[config.mk]
export PLATFORM = ihp-sg13g2
export DESIGN_NAME = io_port_flat
export DESIGN_NICKNAME = d
export VERILOG_FILES = /design/src/rtl/io_port_if.sv /design/src/rtl/io_port.sv /design/src/flat_wrapper.sv
export SDC_FILE = /design/constraint.sdc
export NUM_CORES = 1
export LEC_CHECK = 0
export ABC_AREA = 1
export BUFFER_PORTS_ARGS = -buffer_cell sg13g2_buf_2
export CAP_MARGIN = 20
export CORE_ASPECT_RATIO = 1.1
export CORE_MARGIN = 20
export CORE_UTILIZATION = 45
export DETAILED_ROUTE_END_ITERATION = 10
export GPL_TIMING_DRIVEN = 0
export PLACE_DENSITY = 0.62
export REMOVE_ABC_BUFFERS = 1
export SKIP_LAST_GASP = 1
export SLEW_MARGIN = 20
export SYNTH_ARGS = -nofsm -noshare
export SYNTH_HDL_FRONTEND = slang
export SYNTH_SLANG_ARGS = --single-unit
[constraint.sdc]
create_clock -name clk_in -period 1.7 [get_ports clk_in]
set_input_delay 0 -clock clk_in [delete_from_list [all_inputs] [get_ports clk_in]]
set_output_delay 0 -clock clk_in [all_outputs]
set_load 0.005 [all_outputs]
[src/rtl/io_port_if.sv]
// Bus bundle between the CPU/UART side and io_port: CPU memory port, UART rx/tx
// byte handshakes and the program-stop level.
interface io_port_if;
  logic        rdy_in;
  logic [17:0] mem_a;
  logic        mem_wr;
  logic [7:0]  mem_dout;
  logic [7:0]  io_din;
  logic        io_stall;
  logic        rx_valid;
  logic [7:0]  rx_data;
  logic        rx_ready;
  logic        tx_valid;
  logic [7:0]  tx_data;
  logic        tx_ready;
  logic        prog_stop;

  modport master (
    output rdy_in, mem_a, mem_wr, mem_dout, rx_valid, rx_data, tx_ready,
    input  io_din, io_stall, rx_ready, tx_valid, tx_data, prog_stop
  );

  modport slave (
    input  rdy_in, mem_a, mem_wr, mem_dout, rx_valid, rx_data, tx_ready,
    output io_din, io_stall, rx_ready, tx_valid, tx_data, prog_stop
  );
endinterface

[src/rtl/io_port.sv]
// Memory-mapped IO block: console TX/RX FIFOs, program-stop register and a
// free-running cycle counter readable byte by byte through a snapshot latch.
module io_port (
  input  logic      clk_in,
  input  logic      rst_in,
  io_port_if.slave  bus
);

  localparam logic [17:0] ADDR_CONSOLE = 18'h30000;
  localparam logic [17:0] ADDR_TIMER0  = 18'h30004;
  localparam logic [17:0] ADDR_TIMER1  = 18'h30005;
  localparam logic [17:0] ADDR_TIMER2  = 18'h30006;
  localparam logic [17:0] ADDR_TIMER3  = 18'h30007;

  logic [7:0]  r_tx_mem [8];
  logic [2:0]  r_tx_rd;
  logic [2:0]  r_tx_wr;
  logic [3:0]  r_tx_cnt;
  logic [7:0]  r_rx_mem [4];
  logic [1:0]  r_rx_rd;
  logic [1:0]  r_rx_wr;
  logic [2:0]  r_rx_cnt;
  logic [31:0] r_cycle;
  logic [31:0] r_latch;
  logic [7:0]  r_io_din;
  logic        r_prog_stop;

  logic        w_io;
  logic        w_io_wr;
  logic        w_io_rd;
  logic        w_tx_req;
  logic        w_tx_full;
  logic        w_tx_pop;
  logic        w_tx_stall;
  logic        w_tx_push;
  logic [7:0]  w_tx_push_data;
  logic        w_rx_ready;
  logic        w_rx_push;
  logic        w_rx_req;
  logic        w_rx_stall;
  logic        w_rx_pop;

  assign w_io    = bus.rdy_in && (bus.mem_a[17:16] == 2'b11);
  assign w_io_wr = w_io && bus.mem_wr;
  assign w_io_rd = w_io && !bus.mem_wr;

  // A write of 0x00 to the console is a no-op; the stop register always enqueues a 0x00 marker.
  assign w_tx_req = w_io_wr && !r_prog_stop &&
                    (((bus.mem_a == ADDR_CONSOLE) && (bus.mem_dout != 8'h00)) ||
                     (bus.mem_a == ADDR_TIMER0));
  assign w_tx_full      = (r_tx_cnt == 4'd8);
  assign w_tx_pop       = (r_tx_cnt != 4'd0) && bus.tx_ready;
  assign w_tx_stall     = w_tx_req && w_tx_full && !w_tx_pop;
  assign w_tx_push      = w_tx_req && !w_tx_stall;
  assign w_tx_push_data = (bus.mem_a == ADDR_TIMER0) ? 8'h00 : bus.mem_dout;

  assign w_rx_ready = (r_rx_cnt < 3'd4);
  assign w_rx_push  = bus.rx_valid && w_rx_ready;
  assign w_rx_req   = w_io_rd && (bus.mem_a == ADDR_CONSOLE);
  assign w_rx_stall = w_rx_req && (r_rx_cnt == 3'd0);
  assign w_rx_pop   = w_rx_req && !w_rx_stall;

  assign bus.io_stall  = w_tx_stall || w_rx_stall;
  assign bus.tx_valid  = (r_tx_cnt != 4'd0);
  assign bus.tx_data   = r_tx_mem[r_tx_rd];
  assign bus.rx_ready  = w_rx_ready;
  assign bus.io_din    = r_io_din;
  assign bus.prog_stop = r_prog_stop;

  // Storage arrays carry no reset; validity is tracked by the counts alone.
  always_ff @(posedge clk_in) begin
    if (w_tx_push) r_tx_mem[r_tx_wr] <= w_tx_push_data;
    if (w_rx_push) r_rx_mem[r_rx_wr] <= bus.rx_data;
  end

  always_ff @(posedge clk_in or negedge rst_in) begin
    if (!rst_in) begin
      r_tx_rd  <= 3'd0;
      r_tx_wr  <= 3'd0;
      r_tx_cnt <= 4'd0;
    end else begin
      if (w_tx_push) r_tx_wr <= r_tx_wr + 3'd1;
      if (w_tx_pop)  r_tx_rd <= r_tx_rd + 3'd1;
      if (w_tx_push && !w_tx_pop)
        r_tx_cnt <= r_tx_cnt + 4'd1;
      else if (!w_tx_push && w_tx_pop)
        r_tx_cnt <= r_tx_cnt - 4'd1;
    end
  end

  always_ff @(posedge clk_in or negedge rst_in) begin
    if (!rst_in) begin
      r_rx_rd  <= 2'd0;
      r_rx_wr  <= 2'd0;
      r_rx_cnt <= 3'd0;
    end else begin
      if (w_rx_push) r_rx_wr <= r_rx_wr + 2'd1;
      if (w_rx_pop)  r_rx_rd <= r_rx_rd + 2'd1;
      if (w_rx_push && !w_rx_pop)
        r_rx_cnt <= r_rx_cnt + 3'd1;
      else if (!w_rx_push && w_rx_pop)
        r_rx_cnt <= r_rx_cnt - 3'd1;
    end
  end

  // The counter runs regardless of rdy_in; the latch only changes on a byte-0 read.
  always_ff @(posedge clk_in or negedge rst_in) begin
    if (!rst_in) begin
      r_cycle     <= 32'd0;
      r_latch     <= 32'd0;
      r_io_din    <= 8'h00;
      r_prog_stop <= 1'b0;
    end else begin
      r_cycle <= r_cycle + 32'd1;
      if (w_tx_push && (bus.mem_a == ADDR_TIMER0))
        r_prog_stop <= 1'b1;
      if (w_io_rd) begin
        case (bus.mem_a)
          ADDR_CONSOLE: if (w_rx_pop) r_io_din <= r_rx_mem[r_rx_rd];
          ADDR_TIMER0: begin
            r_latch  <= r_cycle;
            r_io_din <= r_cycle[7:0];
          end
          ADDR_TIMER1: r_io_din <= r_latch[15:8];
          ADDR_TIMER2: r_io_din <= r_latch[23:16];
          ADDR_TIMER3: r_io_din <= r_latch[31:24];
          default:     r_io_din <= 8'h00;
        endcase
      end
    end
  end

endmodule

[src/flat_wrapper.sv]
// flat-port wrapper written by rule: the top's interface ports become plain ports
module io_port_flat 
  (clk_in, rst_in, bus_rdy_in, bus_mem_a, bus_mem_wr, bus_mem_dout, bus_rx_valid, bus_rx_data, bus_tx_ready, bus_io_din, bus_io_stall, bus_rx_ready, bus_tx_valid, bus_tx_data, bus_prog_stop);
  io_port_if bus_i ();
  input  logic clk_in;
  input  logic rst_in;
  input wire logic [$bits(bus_i.rdy_in)-1:0] bus_rdy_in;
  input wire logic [$bits(bus_i.mem_a)-1:0] bus_mem_a;
  input wire logic [$bits(bus_i.mem_wr)-1:0] bus_mem_wr;
  input wire logic [$bits(bus_i.mem_dout)-1:0] bus_mem_dout;
  input wire logic [$bits(bus_i.rx_valid)-1:0] bus_rx_valid;
  input wire logic [$bits(bus_i.rx_data)-1:0] bus_rx_data;
  input wire logic [$bits(bus_i.tx_ready)-1:0] bus_tx_ready;
  output wire logic [$bits(bus_i.io_din)-1:0] bus_io_din;
  output wire logic [$bits(bus_i.io_stall)-1:0] bus_io_stall;
  output wire logic [$bits(bus_i.rx_ready)-1:0] bus_rx_ready;
  output wire logic [$bits(bus_i.tx_valid)-1:0] bus_tx_valid;
  output wire logic [$bits(bus_i.tx_data)-1:0] bus_tx_data;
  output wire logic [$bits(bus_i.prog_stop)-1:0] bus_prog_stop;
  assign bus_i.rdy_in = bus_rdy_in;
  assign bus_i.mem_a = bus_mem_a;
  assign bus_i.mem_wr = bus_mem_wr;
  assign bus_i.mem_dout = bus_mem_dout;
  assign bus_i.rx_valid = bus_rx_valid;
  assign bus_i.rx_data = bus_rx_data;
  assign bus_i.tx_ready = bus_tx_ready;
  assign bus_io_din = bus_i.io_din;
  assign bus_io_stall = bus_i.io_stall;
  assign bus_rx_ready = bus_i.rx_ready;
  assign bus_tx_valid = bus_i.tx_valid;
  assign bus_tx_data = bus_i.tx_data;
  assign bus_prog_stop = bus_i.prog_stop;
  io_port u_core (.clk_in(clk_in), .rst_in(rst_in), .bus(bus_i));
endmodule
[ihp-sg13g2_excerpts/config.mk]
# From ihp-sg13g2/config.mk (excerpt)
# A value set with ?= is a default, which the design's own settings replace.
export DONT_USE_CELLS += \
sg13g2_lgcp_1 \
sg13g2_sighold \
sg13g2_slgcp_1 \
sg13g2_dfrbp_2
export MIN_ROUTING_LAYER    ?= Metal2
export MAX_ROUTING_LAYER    ?= Metal5
[ihp-sg13g2_excerpts/tech.lef]
# From ihp-sg13g2/lef/sg13g2_tech.lef (excerpt)
LAYER Metal2
  TYPE ROUTING ;
  DIRECTION VERTICAL ;
  PITCH 0.48 ;
  WIDTH 0.20 ;
END Metal2
LAYER Metal3
  TYPE ROUTING ;
  DIRECTION HORIZONTAL ;
  PITCH 0.42 ;
  WIDTH 0.20 ;
END Metal3
LAYER Metal4
  TYPE ROUTING ;
  DIRECTION VERTICAL ;
  PITCH 0.48 ;
  WIDTH 0.20 ;
END Metal4
LAYER Metal5
  TYPE ROUTING ;
  DIRECTION HORIZONTAL ;
  PITCH 0.42 ;
  WIDTH 0.20 ;
END Metal5
# From ihp-sg13g2/lef/sg13g2_stdcell.lef (excerpt)
SITE CoreSite
  CLASS CORE ;
  SIZE 0.48 BY 3.78 ;
END CoreSite
[ihp-sg13g2_excerpts/setRC.tcl]
# From ihp-sg13g2/setRC.tcl (excerpt)
# kohm/um and pF/um, for estimates until the routed wires are extracted.
set_layer_rc -layer Metal2 -resistance 2.53519E-03 -capacitance 1.69121E-04
set_layer_rc -layer Metal3 -resistance 1.54329E-03 -capacitance 1.82832E-04
set_layer_rc -layer Metal4 -resistance 6.31424E-04 -capacitance 1.66454E-04
set_layer_rc -layer Metal5 -resistance 6.84051E-04 -capacitance 8.57431E-05
set_wire_rc -signal -resistance 2.07259E-03 -capacitance 1.73072E-04
set_wire_rc -clock -resistance 2.48603E-03 -capacitance 1.44812E-04
[ihp-sg13g2_excerpts/cells.lib]
/* Excerpt of the cell library that the flow read, with its values unchanged. It holds, for a
   selection of cell families, the type with the most instances after synthesis of run 1. It also
   covers part of the worst setup path after synthesis of run 1. Some of that path's arcs have their
   delay table, with only the index points near the path's slews and loads. Of an arc's conditions,
   only those that set its delay on the path are kept. Further tables are examples, with their first
   few index points only. Everything else is left out. */
/* ihp-sg13g2/lib/sg13g2_stdcell_typ_1p20V_25C.lib */
library (sg13g2_stdcell_typ_1p20V_25C) {
  delay_model : table_lookup;
  capacitive_load_unit (1,pf);
  leakage_power_unit : "1pW";
  time_unit : "1ns";
  voltage_unit : "1V";
  nom_temperature : 25;
  nom_voltage : 1.2;
  operating_conditions (sg13g2_stdcell_typ_1p20V_25C) {
    process : 1;
    temperature : 25;
    voltage : 1.2;
  }
  power_lut_template (POWER_7x7ds1) {
    variable_1 : input_transition_time;
    variable_2 : total_output_net_capacitance;
  }
  lu_table_template (TIMING_DELAY_7x7ds1) {
    variable_1 : input_net_transition;
    variable_2 : total_output_net_capacitance;
  }
  power_lut_template (passive_POWER_7x1ds1) {
    variable_1 : input_transition_time;
  }
  cell (sg13g2_buf_4) {
    area : 14.5152;
    pin (X) {
      direction : "output";
      function : "A";
      timing () {
        related_pin : "A";
        timing_sense : positive_unate;
        timing_type : combinational;
        cell_fall (TIMING_DELAY_7x7ds1) {
          index_1 ("0.0186, 0.0966, 0.174");
          index_2 ("0.001, 0.0936");
          values ( \
            "0.0624446, 0.126646", \
            "0.0998451, 0.165055", \
            "0.124525, 0.191821" \
          );
        }
      }
    }
    pin (A) {
      direction : "input";
      capacitance : 0.00370215;
    }
  }
  cell (sg13g2_dfrbpq_1) {
    area : 48.9888;
    cell_leakage_power : 510.516;
    pin (Q) {
      direction : "output";
      function : "IQ";
    }
    pin (CLK) {
      direction : "input";
      capacitance : 0.00276968;
      internal_power () {
        rise_power (passive_POWER_7x1ds1) {
          index_1 ("0.0186, 0.0966");
          values ( \
            "0.0110468, 0.0106605" \
          );
        }
      }
    }
    pin (D) {
      direction : "input";
      capacitance : 0.00141962;
    }
    pin (RESET_B) {
      direction : "input";
      capacitance : 0.00508666;
    }
    ff (IQ,IQN) {
      clear : "RESET_B'";
      clocked_on : "CLK";
      next_state : "D";
    }
  }
  cell (sg13g2_nand2_1) {
    area : 7.2576;
    cell_leakage_power : 81.2456;
    pin (Y) {
      direction : "output";
      function : "!(A*B)";
      internal_power () {
        related_pin : "B";
        rise_power (POWER_7x7ds1) {
          index_1 ("0.0186, 0.0966, 0.174");
          index_2 ("0.001, 0.0234, 0.039");
          values ( \
            "0.00191815, 0.00206323, 0.00203896", \
            "0.00176814, 0.00192937, 0.00193448", \
            "0.00188254, 0.00186873, 0.00190522" \
          );
        }
      }
    }
    pin (A) {
      direction : "input";
      capacitance : 0.00288593;
    }
    pin (B) {
      direction : "input";
      capacitance : 0.00297812;
    }
  }
  cell (sg13g2_nand4_1) {
    area : 10.8864;
    pin (Y) {
      direction : "output";
      function : "!(A*B*C*D)";
      timing () {
        related_pin : "A";
        timing_sense : negative_unate;
        timing_type : combinational;
        cell_fall (TIMING_DELAY_7x7ds1) {
          index_1 ("0.0186, 0.0966");
          index_2 ("0.001, 0.0234");
          values ( \
            "0.0571422, 0.23621", \
            "0.0832838, 0.269501" \
          );
        }
      }
    }
    pin (A) {
      direction : "input";
      capacitance : 0.00287103;
    }
    pin (B) {
      direction : "input";
      capacitance : 0.00301034;
    }
    pin (C) {
      direction : "input";
      capacitance : 0.00302907;
    }
    pin (D) {
      direction : "input";
      capacitance : 0.00299934;
    }
  }
  cell (sg13g2_nor3_2) {
    area : 16.3296;
    pin (Y) {
      direction : "output";
      function : "!(A+B+C)";
      timing () {
        related_pin : "C";
        timing_sense : negative_unate;
        timing_type : combinational;
        cell_rise (TIMING_DELAY_7x7ds1) {
          index_1 ("0.0186, 0.0966, 0.174");
          index_2 ("0.001, 0.0468");
          values ( \
            "0.0462979, 0.253526", \
            "0.0695274, 0.282839", \
            "0.0837911, 0.313448" \
          );
        }
      }
    }
    pin (A) {
      direction : "input";
      capacitance : 0.00575969;
    }
    pin (B) {
      direction : "input";
      capacitance : 0.0057518;
    }
    pin (C) {
      direction : "input";
      capacitance : 0.00557185;
    }
  }
  cell (sg13g2_o21ai_1) {
    area : 9.072;
    cell_leakage_power : 126.64;
    pin (Y) {
      direction : "output";
      function : "!((A1+A2)*B1)";
    }
    pin (A1) {
      direction : "input";
      capacitance : 0.00337155;
    }
    pin (A2) {
      direction : "input";
      capacitance : 0.0033406;
    }
    pin (B1) {
      direction : "input";
      capacitance : 0.00320963;
    }
  }
  cell (sg13g2_xnor2_1) {
    area : 14.5152;
    pin (Y) {
      direction : "output";
      function : "!(A^B)";
      timing () {
        related_pin : "B";
        timing_sense : positive_unate;
        timing_type : combinational;
        when : "A";
        cell_fall (TIMING_DELAY_7x7ds1) {
          index_1 ("0.0186, 0.0966");
          index_2 ("0.001, 0.0234");
          values ( \
            "0.0719399, 0.16319", \
            "0.103958, 0.197621" \
          );
        }
      }
    }
    pin (A) {
      direction : "input";
      capacitance : 0.00562179;
    }
    pin (B) {
      direction : "input";
      capacitance : 0.00508831;
    }
  }
}
* Use of the excerpt's cells after synthesis of run 1 *
instances and area
  library cell      number  total area (um^2)
  dfrbpq_1          178     8720.0
  nand2_1           171     1241.0
  o21ai_1           123     1115.9
  xnor2_1           35      508.0
  nand4_1           7       76.2
  nor3_2            5       81.6
  buf_4             5       72.6
  other types (24)  354     3236.0
  all cells         878     15051.4

* Worst setup path after synthesis of run 1, arc by arc *
No wires, ideal clock.

start of the path
  kind = reg2reg
  clock arrival at the launching flip-flop = 0.0000 ns

arc by arc
  library cell  arc       edges         input slew (ns)  load capacitance (pF)  arc delay (ns)  output arrival (ns)
  dfrbpq_1      CLK -> Q  rise -> rise  0.0000           0.0137                 0.1843          0.1843
  nand3_1       B -> Y    rise -> fall  0.0660           0.0159                 0.1623          0.3466
  nor3_2        C -> Y    fall -> rise  0.1556           0.0167                 0.1578          0.5044
  nand2_2       A -> Y    rise -> fall  0.1551           0.0105                 0.0866          0.5909
  nor2_2        B -> Y    fall -> rise  0.0656           0.0108                 0.0768          0.6678
  nand2_2       A -> Y    rise -> fall  0.0693           0.0164                 0.0798          0.7476
  nor3_2        C -> Y    fall -> rise  0.0678           0.0058                 0.0831          0.8306
  nand4_1       A -> Y    rise -> fall  0.0800           0.0036                 0.0987          0.9293
  buf_4         A -> X    fall -> fall  0.0857           0.0216                 0.1091          1.0384
  nor3_2        C -> Y    fall -> rise  0.0334           0.0139                 0.1096          1.1480
  nand3_1       A -> Y    rise -> fall  0.1280           0.0051                 0.1042          1.2522
  xnor2_1       B -> Y    fall -> fall  0.0836           0.0014                 0.1004          1.3526

end of the path
  data arrival time = 1.3526 ns
  required time = 1.5774 ns
  path slack = 0.2248 ns

==> summary.md, run 1 <==
| Metric | Value |
|---|---|
| Status | `finished, violations left` |
| Failing checks | `max-fanout violations` |
| Max-fanout violation count | `1` |
| Gr ovfl total | `0` |
| Initial antenna violation count | `0` |
| Drt total wl | `28,900 µm` |
| Worst slew pin tran | `0.681 ns` |
| Synth Cell Area | `15,100 µm²` |
| NumNets Final | `around 1.2k` |
| CTS H-tree depth | `5` |
| Critical path depth | `12` |
| Tmin final | `1.65 ns` |
| Gpl congestion | `~0.5` |
| Place WS | `-0.566 ns` |
| Hold slack | `0.0313 ns` |
| Global-route usage over all layers | `7.90%` |
| Post-DRT Antenna Nets | `0` |
| CTS tree | `done` |
| Most frequent cells in the layout | `175 x dfrbpq_1, 171 x nand2_1, 123 x o21ai_1` |
| Critical path endpoint category | `flip-flop` |
| Die height | `232 µm` |
| Power density cells | `~660 nW/µm²` |
| Crit Path Class | `flip-flop to flip-flop` |
| Number of buffers and inverters on the critical path | `2` |
| Vias in the first global route | `6,899` |
| Clock group share of total power | `34.2%` |
| Setup TNS | `0 ns` |
| Crit start category | `flip-flop` |
| Hold worst-path end | `u_core.bus.io_din[7]$_DFFE_PN0P_` |
| CP Cell Sequence | `nand3_1 > nor3_2 > nand2_2 > nor2_2 > nand2_2 > nor3_2 > buf_1 > nand4_1 > buf_2 > nor3_2 > nand3_1 > xnor2_1` |
| Fin util | `56.7%` |
| Drt via density | `5.69` |
| Clock latency at the later pin of the worst-skew pair | `~0.37 ns` |
| Antenna diode count | `0` |
| Max Clk Rate | `around 600 MHz` |
| CTS Buf Count | `49` |
| Core box area | `around 33,000 µm²` |
| Fin. max-slew vios | `0` |
| Crit-path most repeated cell | `nor3_2` |
| Setup repair after global routing missed its margin | `true` |
| # Taps | `0` |
| Final setup vio count | `0` |
| Fill count | `1,763` |
| Root Buffer | `buf_8` |
| Routed len/inst | `approximately 25 µm` |
| Clock transition at path regs | `about 0.03 ns` |
| Clock Tree Buf Depth | `3` |
| Worst r2r src | `u_core.r_cycle[1]$_DFF_PN0_` |
| Int Power | `just under 10 mW` |
| Post-DP HPWL | `approximately 21,000 µm` |
| Die width | `214 µm` |
| Synth warnings | `1` |
| I/O Buffers | `59` |
| Worst stage delay on the critical path | `0.20 ns` |
| Worst Path Max Fanout | `4` |
| Hold depth | `4` |
| Final cell count without fillers | `1,167` |
| Fin area | `around 19,000 µm²` |
| R2R Path End | `u_core.r_cycle[30]$_DFF_PN0_` |
| Max-cap violations | `0` |
| First-pass GRT wire length | `44,700 µm` |
| Commonest non-fill, non-tap cell in the layout | `dfrbpq_1` |
| Worst Hold Launch | `bus_mem_wr` |
| Slew HR | `72.8%` |
| 1st-iter DRT viols | `293` |
| Placed insts | `1,063` |
| Sequential area share after synthesis | `between 50% and 60%` |
| Final WS setup | `0.0460 ns` |
| Mapped Cells | `878` |
| Top delay family on crit path | `simple AND/OR/NAND/NOR gates` |
| Seq pwr share | `53.9%` |
| Total die area | `slightly below 50,000 µm²` |
| Switching share of total power | `19.7%` |
| Worst clock skew | `0.00766 ns` |
| Yosys cell types | `31` |
| Design Power | `12.2 mW` |
| Largest net degree at the start of global routing | `17` |
| Net Switching | `2.41 mW` |
| Initial core utilization | `45.8%` |
| Routed via count | `between 6k and 7k` |
| Combinational share of power | `11.8%` |
| R2R setup slack | `0.05 ns` |
| Post-synthesis register bit count | `178` |
| Period utilization | `97.3%` |
| FF/Latch Area | `8730 µm²` |
| HP Class | `primary input to flip-flop` |
| Sink Count | `approximately 180` |
| Residual DRC | `0` |
| Peak VDD IR | `21,900 µV` |
| Share of post-route cells with drive strength above 1 | `14.1%` |
| Row cnt | `50` |
| Worst path required time | `1.95 ns` |
| Synthesized area per cell | `17.1 µm²` |
| I/O pin count | `60` |
| Synthesis-to-finish area growth | `23.6%` |
| Area used by multi-input combinational logic | `5600 µm²` |
| Critical path arrival | `1.91 ns` |
| Static Leak | `between 900 and 1000 nW` |
| Slowest cell on the critical path | `dfrbpq_2` |
| Dpl cell area | `about 16,000 µm²` |
| Reg2reg path depth | `12` |
| Hold Fails Final Rpt | `0` |
| Drt pass-1 iters | `4` |
[cells by family after synthesis]
logic type      share of synthesized area, %
simple gates                            17.4
buf+inv                                 4.92
compound gates                          13.6
xor+xnor                                3.66
mux                                     2.41
other cells                           0.0482
flops                                   57.9
[layout make-up]
class                   instances  area share (%)
clock inverters                14           0.409
clock buffers                  49            8.08
flip-flops and latches        178            46.9
multi-input cells             582            30.1
inverters                      82            2.45
tie cells                      96            3.74
repair buffers                166            8.35
[worst max-delay path by stage]
stage | from | endpoint
2_1_floorplan | bus_mem_a[12] | u_core.r_tx_cnt[3]$_DFFE_PN0P_
3_3_place_gp | bus_mem_a[8] | u_core.r_tx_mem[7][7]$_DFFE_PP_
3_5_place_dp | bus_mem_a[8] | u_core.r_tx_mem[0][3]$_DFFE_PP_
4_1_cts | u_core.r_cycle[1]$_DFF_PN0_ | u_core.r_cycle[30]$_DFF_PN0_
5_1_grt | u_core.r_cycle[1]$_DFF_PN0_ | u_core.r_cycle[25]$_DFF_PN0_
6_report | u_core.r_cycle[1]$_DFF_PN0_ | u_core.r_cycle[30]$_DFF_PN0_
[sequential cells by signal, summed over array words and instances (netlist names)]
signal and flops:
u_core.bus.io_din 8, u_core.r_latch 24, u_core.r_tx_mem 64, u_core.r_rx_cnt 3
u_core.r_rx_mem 32, u_core.r_tx_rd 3, u_core.r_rx_wr 2, u_core.bus.prog_stop 1
u_core.r_cycle 32, u_core.r_tx_cnt 4, u_core.r_rx_rd 2, u_core.r_tx_wr 3
[cells in the mapped netlist]
library cell	number	area, µm²
a21o_1	3	38.1
a21oi_1	38	345
a221oi_1	21	305
a22oi_1	23	250
and2_1	2	18.1
and3_1	1	12.7
buf_1	29	210
buf_2	1	9.07
buf_4	5	72.6
dfrbpq_1	178	8720
inv_1	81	441
inv_2	1	7.26
mux2_1	20	363
nand2_1	171	1240
nand2_2	13	142
nand2b_1	8	72.6
nand3_1	17	154
nand3b_1	3	38.1
nand4_1	7	76.2
nor2_1	40	290
nor2_2	7	76.2
nor2b_1	21	191
nor2b_2	1	12.7
nor3_1	10	90.7
nor3_2	5	81.6
nor4_1	9	98.0
nor4_2	1	21.8
o21ai_1	123	1120
tiehi	1	7.26
xnor2_1	35	508
xor2_1	3	43.5
[worst reg2reg max path, stage delays in order, from the launching register on]
cell	delay, ns
dfrbpq_2	0.20
nand3_1	0.14
nor3_2	0.14
nand2_2	0.09
nor2_2	0.08
nand2_2	0.10
nor3_2	0.10
buf_1	0.09
nand4_1	0.08
buf_2	0.12
nor3_2	0.16
nand3_1	0.13
xnor2_1	0.11
[what timing repair did]
| item | 4_1_cts | 5_1_grt |
|---|---|---|
| setup buffers | 6 | 17 |
| resized for setup | 9 | 20 |
| setup endpoints to repair | 41 | 36 |
| pin swaps | 3 | 18 |
| hold buffers | 20 | 0 |
| hold endpoints to repair | 102 | 0 |
[layer usage]
metal | vias to the layer above | global-route usage, % | wire length (µm)
Metal1 | 3564 | - | -
Metal2 | 2970 | 19.9 | 15700
Metal3 | 107 | 12.4 | 12400
Metal4 | 0 | 0 | 738
Metal5 | - | 0 | 0
[power by group through the flow]
stage	clock (mW)	combinational, mW	sequential [mW]
2_1_floorplan	0	0.803	6.62
3_3_place_gp	0	1.20	6.70
3_5_place_dp	0	1.38	6.64
4_1_cts	4.23	1.45	6.59
5_1_grt	4.43	1.64	6.64
6_report	4.18	1.45	6.59
Power figures use the tool's default switching activity.
==> run 2: changes to the inputs <==
--- a/config.mk
+++ b/config.mk
@@ -13,6 +13,7 @@
 export CORE_UTILIZATION = 45
 export DETAILED_ROUTE_END_ITERATION = 10
 export GPL_TIMING_DRIVEN = 0
+export MAX_ROUTING_LAYER = Metal4
 export PLACE_DENSITY = 0.62
 export REMOVE_ABC_BUFFERS = 1
 export SKIP_LAST_GASP = 1
==> summary.md, run 2 (synthesis gave the netlist of run 1 again) <==
| Metric | Value |
|---|---|
| Status | `finished, violations left (unchanged)` |
| Failing checks | `max-fanout violations (unchanged)` |
| Dpl cell area | `16,500 µm² (unchanged)` |
| Initial antenna violation count | `0 (unchanged)` |
| I/O pin count | `60 (unchanged)` |
| Tmin final | `1.69 ns (was 1.65 ns)` |
| Max-cap violations | `0 (unchanged)` |
| Row cnt | `50 (unchanged)` |
| Place WS | `-0.566 ns (unchanged)` |
| Max Clk Rate | `591 MHz (was 605 MHz)` |
| Post-DP HPWL | `21,300 µm (unchanged)` |
| Regs by FF count | `u_core.r_tx_mem: 64 flops, u_core.r_cycle: 32 flops, u_core.r_rx_mem: 32 flops (unchanged)` |
| Global-route usage over all layers | `10.9% (was 7.90%)` |
| Residual DRC | `0 (unchanged)` |
| Root Buffer | `buf_8 (unchanged)` |
| Gr ovfl total | `0 (unchanged)` |
| Clock latency at the later pin of the worst-skew pair | `0.37 ns (about the same)` |
| I/O Buffers | `59 (unchanged)` |
| Sink Count | `178 (unchanged)` |
| Worst stage delay on the critical path | `0.20 ns (about the same)` |
| Placed insts | `1,063 (unchanged)` |
| Synthesis-to-finish area growth | `23.6% (about the same)` |
| Fin area | `18,600 µm² (about the same)` |
| Final setup vio count | `0 (unchanged)` |
| Setup repair after global routing missed its margin | `true (unchanged)` |
| Final cell count without fillers | `1,167 (unchanged)` |
| Clock transition at path regs | `0.03 ns (about the same)` |
| Core box area | `32,800 µm² (unchanged)` |
| Largest register FFs | `64 (unchanged)` |
| Static Leak | `995 nW (was 996 nW)` |
| Slowest cell on the critical path | `dfrbpq_2 (unchanged)` |
| Crit Path Class | `flip-flop to flip-flop (unchanged)` |
| Hold Fails Final Rpt | `0 (unchanged)` |
| Fill count | `1,766 (was 1,763)` |
| Crit-path most repeated cell | `nor3_2 (unchanged)` |
| Commonest non-fill, non-tap cell in the layout | `dfrbpq_1 (unchanged)` |
| CP Cell Sequence | `nand3_1 > nor3_2 > nand2_2 > nor2_2 > nand2_2 > nor3_2 > buf_1 > nand4_1 > buf_2 > nor3_2 > nand3_1 > xnor2_1 (unchanged)` |
| CTS tree | `done (unchanged)` |
| Vias in the first global route | `6,929 (was 6,899)` |
| Antenna diode count | `0 (unchanged)` |
| Die width | `214 µm (unchanged)` |
| Fin util | `56.7% (about the same)` |
| Final WS setup | `0.00756 ns (was 0.0460 ns)` |
| Worst Path Max Fanout | `4 (unchanged)` |
| Design Power | `12.2 mW (about the same)` |
| First-pass GRT wire length | `44,800 µm (was 44,700 µm)` |
| Critical path endpoint category | `flip-flop (unchanged)` |
| # Taps | `0 (unchanged)` |
| Total die area | `49,700 µm² (unchanged)` |
| CTS H-tree depth | `5 (unchanged)` |
| Routed len/inst | `24.8 µm (was 24.7 µm)` |
| Slew HR | `71.8% (was 72.8%)` |
| Peak VDD IR | `21,500 µV (was 21,900 µV)` |
| Post-DRT Antenna Nets | `0 (unchanged)` |
| Largest net degree at the start of global routing | `17 (unchanged)` |
| Routed via count | `6,629 (was 6,641)` |
| Share of post-route cells with drive strength above 1 | `14.1% (about the same)` |
| Drt via density | `5.68 (was 5.69)` |
| Clock Tree Buf Depth | `3 (unchanged)` |
| Die height | `232 µm (unchanged)` |
| Max-fanout violation count | `1 (unchanged)` |
| Number of buffers and inverters on the critical path | `2 (unchanged)` |
| Worst path required time | `1.95 ns (about the same)` |
| Power density cells | `656 nW/µm² (was 657 nW/µm²)` |
| Period utilization | `99.6% (was 97.3%)` |
| Fin. max-slew vios | `0 (unchanged)` |
| Gpl congestion | `0.621 (was 0.500)` |
| Worst clock skew | `0.00745 ns (was 0.00766 ns)` |
| Top delay family on crit path | `simple AND/OR/NAND/NOR gates (unchanged)` |
| Critical path arrival | `1.94 ns (was 1.91 ns)` |
| Crit start category | `flip-flop (unchanged)` |
| 1st-iter DRT viols | `288 (was 293)` |
| HP Class | `primary input to flip-flop (unchanged)` |
| Initial core utilization | `45.8% (unchanged)` |
| Top reg by flops | `u_core.r_tx_mem (unchanged)` |
| NumNets Final | `1,195 (unchanged)` |
| Most frequent cells in the layout | `175 x dfrbpq_1, 170 x nand2_1, 123 x o21ai_1 (was 175 x dfrbpq_1, 171 x nand2_1, 123 x o21ai_1)` |
| Drt total wl | `29,000 µm (was 28,900 µm)` |
| Drt pass-1 iters | `4 (unchanged)` |
| CTS Buf Count | `49 (unchanged)` |
| Worst slew pin tran | `0.708 ns (was 0.681 ns)` |
-- run 2: cell count changes in the layout (fill, tap and decap cells not counted) --
cell     delta
nand2_1     -1
buf_1       -1
nor3_2      -1
nand2_2     +1
buf_2       +1
nor3_1      +1
-- run 2: final timing paths --
path                                                  start                             end  slack [ns]  cells past startpoint
max in group asynchronous                            rst_in  u_core.r_latch[24]$_DFFE_PN0P_        0.78                      5
min in group asynchronous                            rst_in  u_core.r_latch[30]$_DFFE_PN0P_        0.34                      3
worst min-delay path                             bus_mem_wr   u_core.r_rx_rd[0]$_DFFE_PN0P_        0.05                      4
worst max register to register  u_core.r_cycle[1]$_DFF_PN0_    u_core.r_cycle[30]$_DFF_PN0_       0.008                     12
worst min register to register  u_core.r_cycle[0]$_DFF_PN0_     u_core.r_cycle[0]$_DFF_PN0_        0.26                      1
worst max-delay path            u_core.r_cycle[1]$_DFF_PN0_    u_core.r_cycle[30]$_DFF_PN0_       0.008                     12
-- run 2: area by class of cell --
type / count / area [µm²] / share of cell area, %
Timing Repair Buffer: 166 / 1560 / 8.37
Clock buffer: 49 / 1500 / 8.08
Sequential cell: 178 / 8730 / 46.9
Clock inverter: 14 / 76.2 / 0.409
Inverter: 82 / 455 / 2.45
Multi-Input combinational cell: 582 / 5600 / 30.1
Tie cell: 96 / 697 / 3.74
-- run 2: tightest hold or removal path: stages --
cell,delay (ns)
buf_2,0.07
nor2_1,0.08
nand3b_1,0.15
xnor2_1,0.08
-- run 2: power breakdown --
group	switching [mW]	internal, mW	total, mW
logic	0.840	0.606	1.45
registers	0.205	6.39	6.59
clock network	1.35	2.82	4.17
-- run 2: repair_timing --
item | in CTS | in global routing
endpoints found under the setup margin | 41 | 36
hold buffers | 20 | 0
setup buffers | 6 | 17
pin swaps | 3 | 19
endpoints found under the hold margin | 102 | 0
resized for setup | 9 | 21
-- run 2: per-layer routing --
| metal | part of all wire, % | routed length [µm] | vias up | track usage [%] |
|---|---|---|---|---|
| Metal3 | 43 | 12500 | 89 | 12.4 |
| Metal2 | 55 | 15900 | 2976 | 20.0 |
| Metal4 | 2.0 | 576 | 0 | 0 |
| Metal5 | 0 | 0 | - | - |
| Metal1 | - | - | 3564 | - |
-- run 2: stage by stage --
stage	hold WS [ns]	TNS (ns)
floorplan	0.0970	0
global placement	0.238	-75.67
detailed placement	0.239	-28.08
CTS	0.00708	-0.00893
global route	0.0287	-1.03
finish	0.0499	0
==> run 3: changes to the inputs <==
--- a/config.mk
+++ b/config.mk
@@ -14,7 +14,7 @@
 export DETAILED_ROUTE_END_ITERATION = 10
 export GPL_TIMING_DRIVEN = 0
 export MAX_ROUTING_LAYER = Metal4
-export PLACE_DENSITY = 0.62
+export PLACE_DENSITY = 0.65
 export REMOVE_ABC_BUFFERS = 1
 export SKIP_LAST_GASP = 1
 export SLEW_MARGIN = 20
==> constraint.sdc (replaced) <==
create_clock -name clk_in -period 1.5 [get_ports clk_in]
set_input_delay 0 -clock clk_in [delete_from_list [all_inputs] [get_ports clk_in]]
set_output_delay 0 -clock clk_in [all_outputs]
set_load 0.005 [all_outputs]
==> summary.md, run 3 (synthesis gave the netlist of run 1 again) <==
| Metric | Value |
|---|---|
| Initial antenna violation count | `0 (unchanged)` |
| CTS tree | `done (unchanged)` |
| Hold slack | `0.0388 ns (was 0.0499 ns)` |
| Worst r2r src | `u_core.r_cycle[0]$_DFF_PN0_ (was u_core.r_cycle[1]$_DFF_PN0_)` |
| Critical path arrival | `1.82 ns (was 1.94 ns)` |
| I/O Buffers | `59 (unchanged)` |
| # Taps | `0 (unchanged)` |
| Hold depth | `4 (unchanged)` |
| Power density cells | `739 nW/µm² (was 656 nW/µm²)` |
| Final setup vio count | `13 (was 0)` |
| Tmin final | `1.57 ns (was 1.69 ns)` |
| Max Clk Rate | `636 MHz (was 591 MHz)` |
| Synthesis-to-finish area growth | `26.0% (was 23.6%)` |
| Routed via count | `6,826 (was 6,629)` |
| Drt total wl | `30,100 µm (was 29,000 µm)` |
| HP Class | `primary input to flip-flop (unchanged)` |
| Post-DRT Antenna Nets | `0 (unchanged)` |
| Int Power | `11.2 mW (was 9.81 mW)` |
| Gr ovfl total | `0 (unchanged)` |
| Worst Hold Launch | `bus_mem_wr (unchanged)` |
| Core box area | `32,800 µm² (unchanged)` |
| Worst path required time | `1.75 ns (was 1.95 ns)` |
| Worst clock skew | `0.00568 ns (was 0.00745 ns)` |
| Global-route usage over all layers | `11.2% (was 10.9%)` |
| Top reg by flops | `u_core.r_tx_mem (unchanged)` |
| Total die area | `49,700 µm² (unchanged)` |
| CTS H-tree depth | `5 (unchanged)` |
| Slew HR | `75.1% (was 71.8%)` |
| Critical path endpoint category | `flip-flop (unchanged)` |
| NumNets Final | `1,219 (was 1,195)` |
| R2R Path End | `u_core.r_cycle[31]$_DFF_PN0_ (was u_core.r_cycle[30]$_DFF_PN0_)` |
| Row cnt | `50 (unchanged)` |
| Die height | `232 µm (unchanged)` |
| Share of post-route cells with drive strength above 1 | `15.7% (was 14.1%)` |
| First-pass GRT wire length | `46,400 µm (was 44,800 µm)` |
| I/O pin count | `60 (unchanged)` |
| Clock transition at path regs | `0.03 ns (about the same)` |
| Initial core utilization | `45.8% (unchanged)` |
| Area used by multi-input combinational logic | `5670 µm² (was 5600 µm²)` |
| Failing checks | `max-fanout violations, negative setup slack (was max-fanout violations)` |
| R2R setup slack | `-0.07 ns (was 0.008 ns)` |
| Regs by FF count | `u_core.r_tx_mem: 64 flops, u_core.r_cycle: 32 flops, u_core.r_rx_mem: 32 flops (unchanged)` |
| Worst Path Max Fanout | `2 (was 4)` |
| Drt via density | `5.73 (was 5.68)` |
| Die width | `214 µm (unchanged)` |
| Design Power | `14.0 mW (was 12.2 mW)` |
| Post-DP HPWL | `21,500 µm (was 21,300 µm)` |
| Clock latency at the later pin of the worst-skew pair | `0.37 ns (about the same)` |
| Antenna diode count | `0 (unchanged)` |
| Root Buffer | `buf_8 (unchanged)` |
| Reg2reg path depth | `9 (was 12)` |
| Max-cap violations | `0 (unchanged)` |
| Routed len/inst | `25.3 µm (was 24.8 µm)` |
| Vias in the first global route | `6,916 (was 6,929)` |
| Residual DRC | `0 (unchanged)` |
| Switching share of total power | `19.9% (was 19.6%)` |
| Setup repair after global routing missed its margin | `true (unchanged)` |
| Commonest non-fill, non-tap cell in the layout | `dfrbpq_1 (unchanged)` |
| Hold worst-path end | `u_core.r_rx_rd[0]$_DFFE_PN0P_ (unchanged)` |
| CTS Buf Count | `49 (unchanged)` |
| Seq pwr share | `53.3% (was 54.0%)` |
| Fill count | `1,728 (was 1,766)` |
| Net Switching | `2.78 mW (was 2.40 mW)` |
| Place WS | `-0.868 ns (was -0.566 ns)` |
| Max-fanout violation count | `1 (unchanged)` |
| Worst slew pin tran | `0.623 ns (was 0.708 ns)` |
| Combinational share of power | `12.9% (was 11.8%)` |
| Period utilization | `105% (was 99.6%)` |
| Clock Tree Buf Depth | `3 (unchanged)` |
| Final WS setup | `-0.0714 ns (was 0.00756 ns)` |
| Most frequent cells in the layout | `174 x dfrbpq_1, 166 x nand2_1, 123 x o21ai_1 (was 175 x dfrbpq_1, 170 x nand2_1, 123 x o21ai_1)` |
| Status | `finished, violations left (unchanged)` |
| Clock group share of total power | `33.8% (was 34.2%)` |
| Gpl congestion | `0.630 (was 0.621)` |
| Crit Path Class | `flip-flop to flip-flop (unchanged)` |
| Peak VDD IR | `21,300 µV (was 21,500 µV)` |
| Largest net degree at the start of global routing | `17 (unchanged)` |
| Drt pass-1 iters | `4 (unchanged)` |
| Crit start category | `flip-flop (unchanged)` |
| Fin. max-slew vios | `0 (unchanged)` |
| FF/Latch Area | `8730 µm² (about the same)` |
| Largest register FFs | `64 (unchanged)` |
| Hold Fails Final Rpt | `0 (unchanged)` |
| 1st-iter DRT viols | `312 (was 288)` |
| Static Leak | `985 nW (was 995 nW)` |
| Sink Count | `178 (unchanged)` |
-- run 3: cell types whose count changed in the layout (fill, tap and decap cells not counted), moves of 2 or more --
| cell | delta |
|---|---|
| nor2_1 | -3 |
| nor3_2 | +2 |
| dlygate4sd3_1 | -2 |
| buf_2 | -8 |
| nor3_1 | -2 |
| nand2_2 | +4 |
| buf_4 | +12 |
| nand2_1 | -4 |
| nor2_2 | +3 |
| buf_8 | +3 |
| buf_1 | +19 |
| nor4_2 | +2 |
| nor4_1 | -2 |
-- run 3: power groups by stage --
| stage | clock network [mW] | registers, mW | logic, mW |
|---|---|---|---|
| after floorplan | 0 | 7.50 | 0.910 |
| after global placement | 0 | 7.59 | 1.34 |
| after detailed placement | 0 | 7.52 | 1.56 |
| after CTS | 4.78 | 7.48 | 1.71 |
| after global routing | 5.00 | 7.52 | 1.99 |
| final | 4.73 | 7.47 | 1.80 |
-- run 3: worst max-delay path by stage --
stage | from | to | slack [ns]
after floorplan | bus_mem_a[12] | u_core.r_tx_cnt[3]$_DFFE_PN0P_ | -0.19
after global placement | bus_mem_a[14] | u_core.r_tx_mem[7][6]$_DFFE_PP_ | -1.04
after detailed placement | bus_mem_a[14] | u_core.r_tx_mem[7][7]$_DFFE_PP_ | -0.87
after CTS | u_core.r_cycle[1]$_DFF_PN0_ | u_core.r_cycle[30]$_DFF_PN0_ | -0.11
after global routing | u_core.r_cycle[1]$_DFF_PN0_ | u_core.r_cycle[31]$_DFF_PN0_ | -0.23
final | u_core.r_cycle[0]$_DFF_PN0_ | u_core.r_cycle[31]$_DFF_PN0_ | -0.07
-- run 3: cell type report --
type | instances | share of cell area [%]
repair buffers | 190 | 9.67
flip-flops and latches | 178 | 46.0
clock buffers | 49 | 7.93
clock inverters | 14 | 0.402
multi-input cells | 582 | 29.9
tie cells | 96 | 3.67
inverters | 82 | 2.43
-- run 3: repair_timing --
action,4_1_cts,5_1_grt
gates resized for setup,37,33
hold endpoints to repair,101,0
hold buffers,18,0
setup endpoints to repair,95,70
cloned,0,0
pin swaps,14,22
setup buffers,34,21
-- run 3: per-layer routing --
layer | part of all wire (%) | up-vias | routed length [µm] | GRT usage [%]
Metal5 | 0 | - | 0 | -
Metal4 | 2.4 | 0 | 730 | 0
Metal3 | 44 | 115 | 13400 | 13.0
Metal2 | 53 | 3095 | 16000 | 20.1
Metal1 | - | 3616 | - | -
-- run 3: worst max-delay path, stage by stage, from the launching register on --
cell and delay, ns:
dfrbpq_2 0.19, nand3_1 0.14, nor3_2 0.10, buf_2 0.11
nand4_1 0.16, nor3_2 0.15, nand3_1 0.16, nor4_2 0.18
nand4_1 0.14, xnor2_1 0.11
-- run 3: per-stage QoR --
stage               utilization, %  cell area (µm²)  setup TNS [ns]  cells
CTS                           57.0            18700          -0.859   1178
global route                  57.8            19000           -3.09   1191
global placement              48.7            16000          -97.14    997
detailed placement            50.2            16500          -51.57   1065
floorplan                        -            15400          -11.80    938
finish                        57.8            19000          -0.487   1191
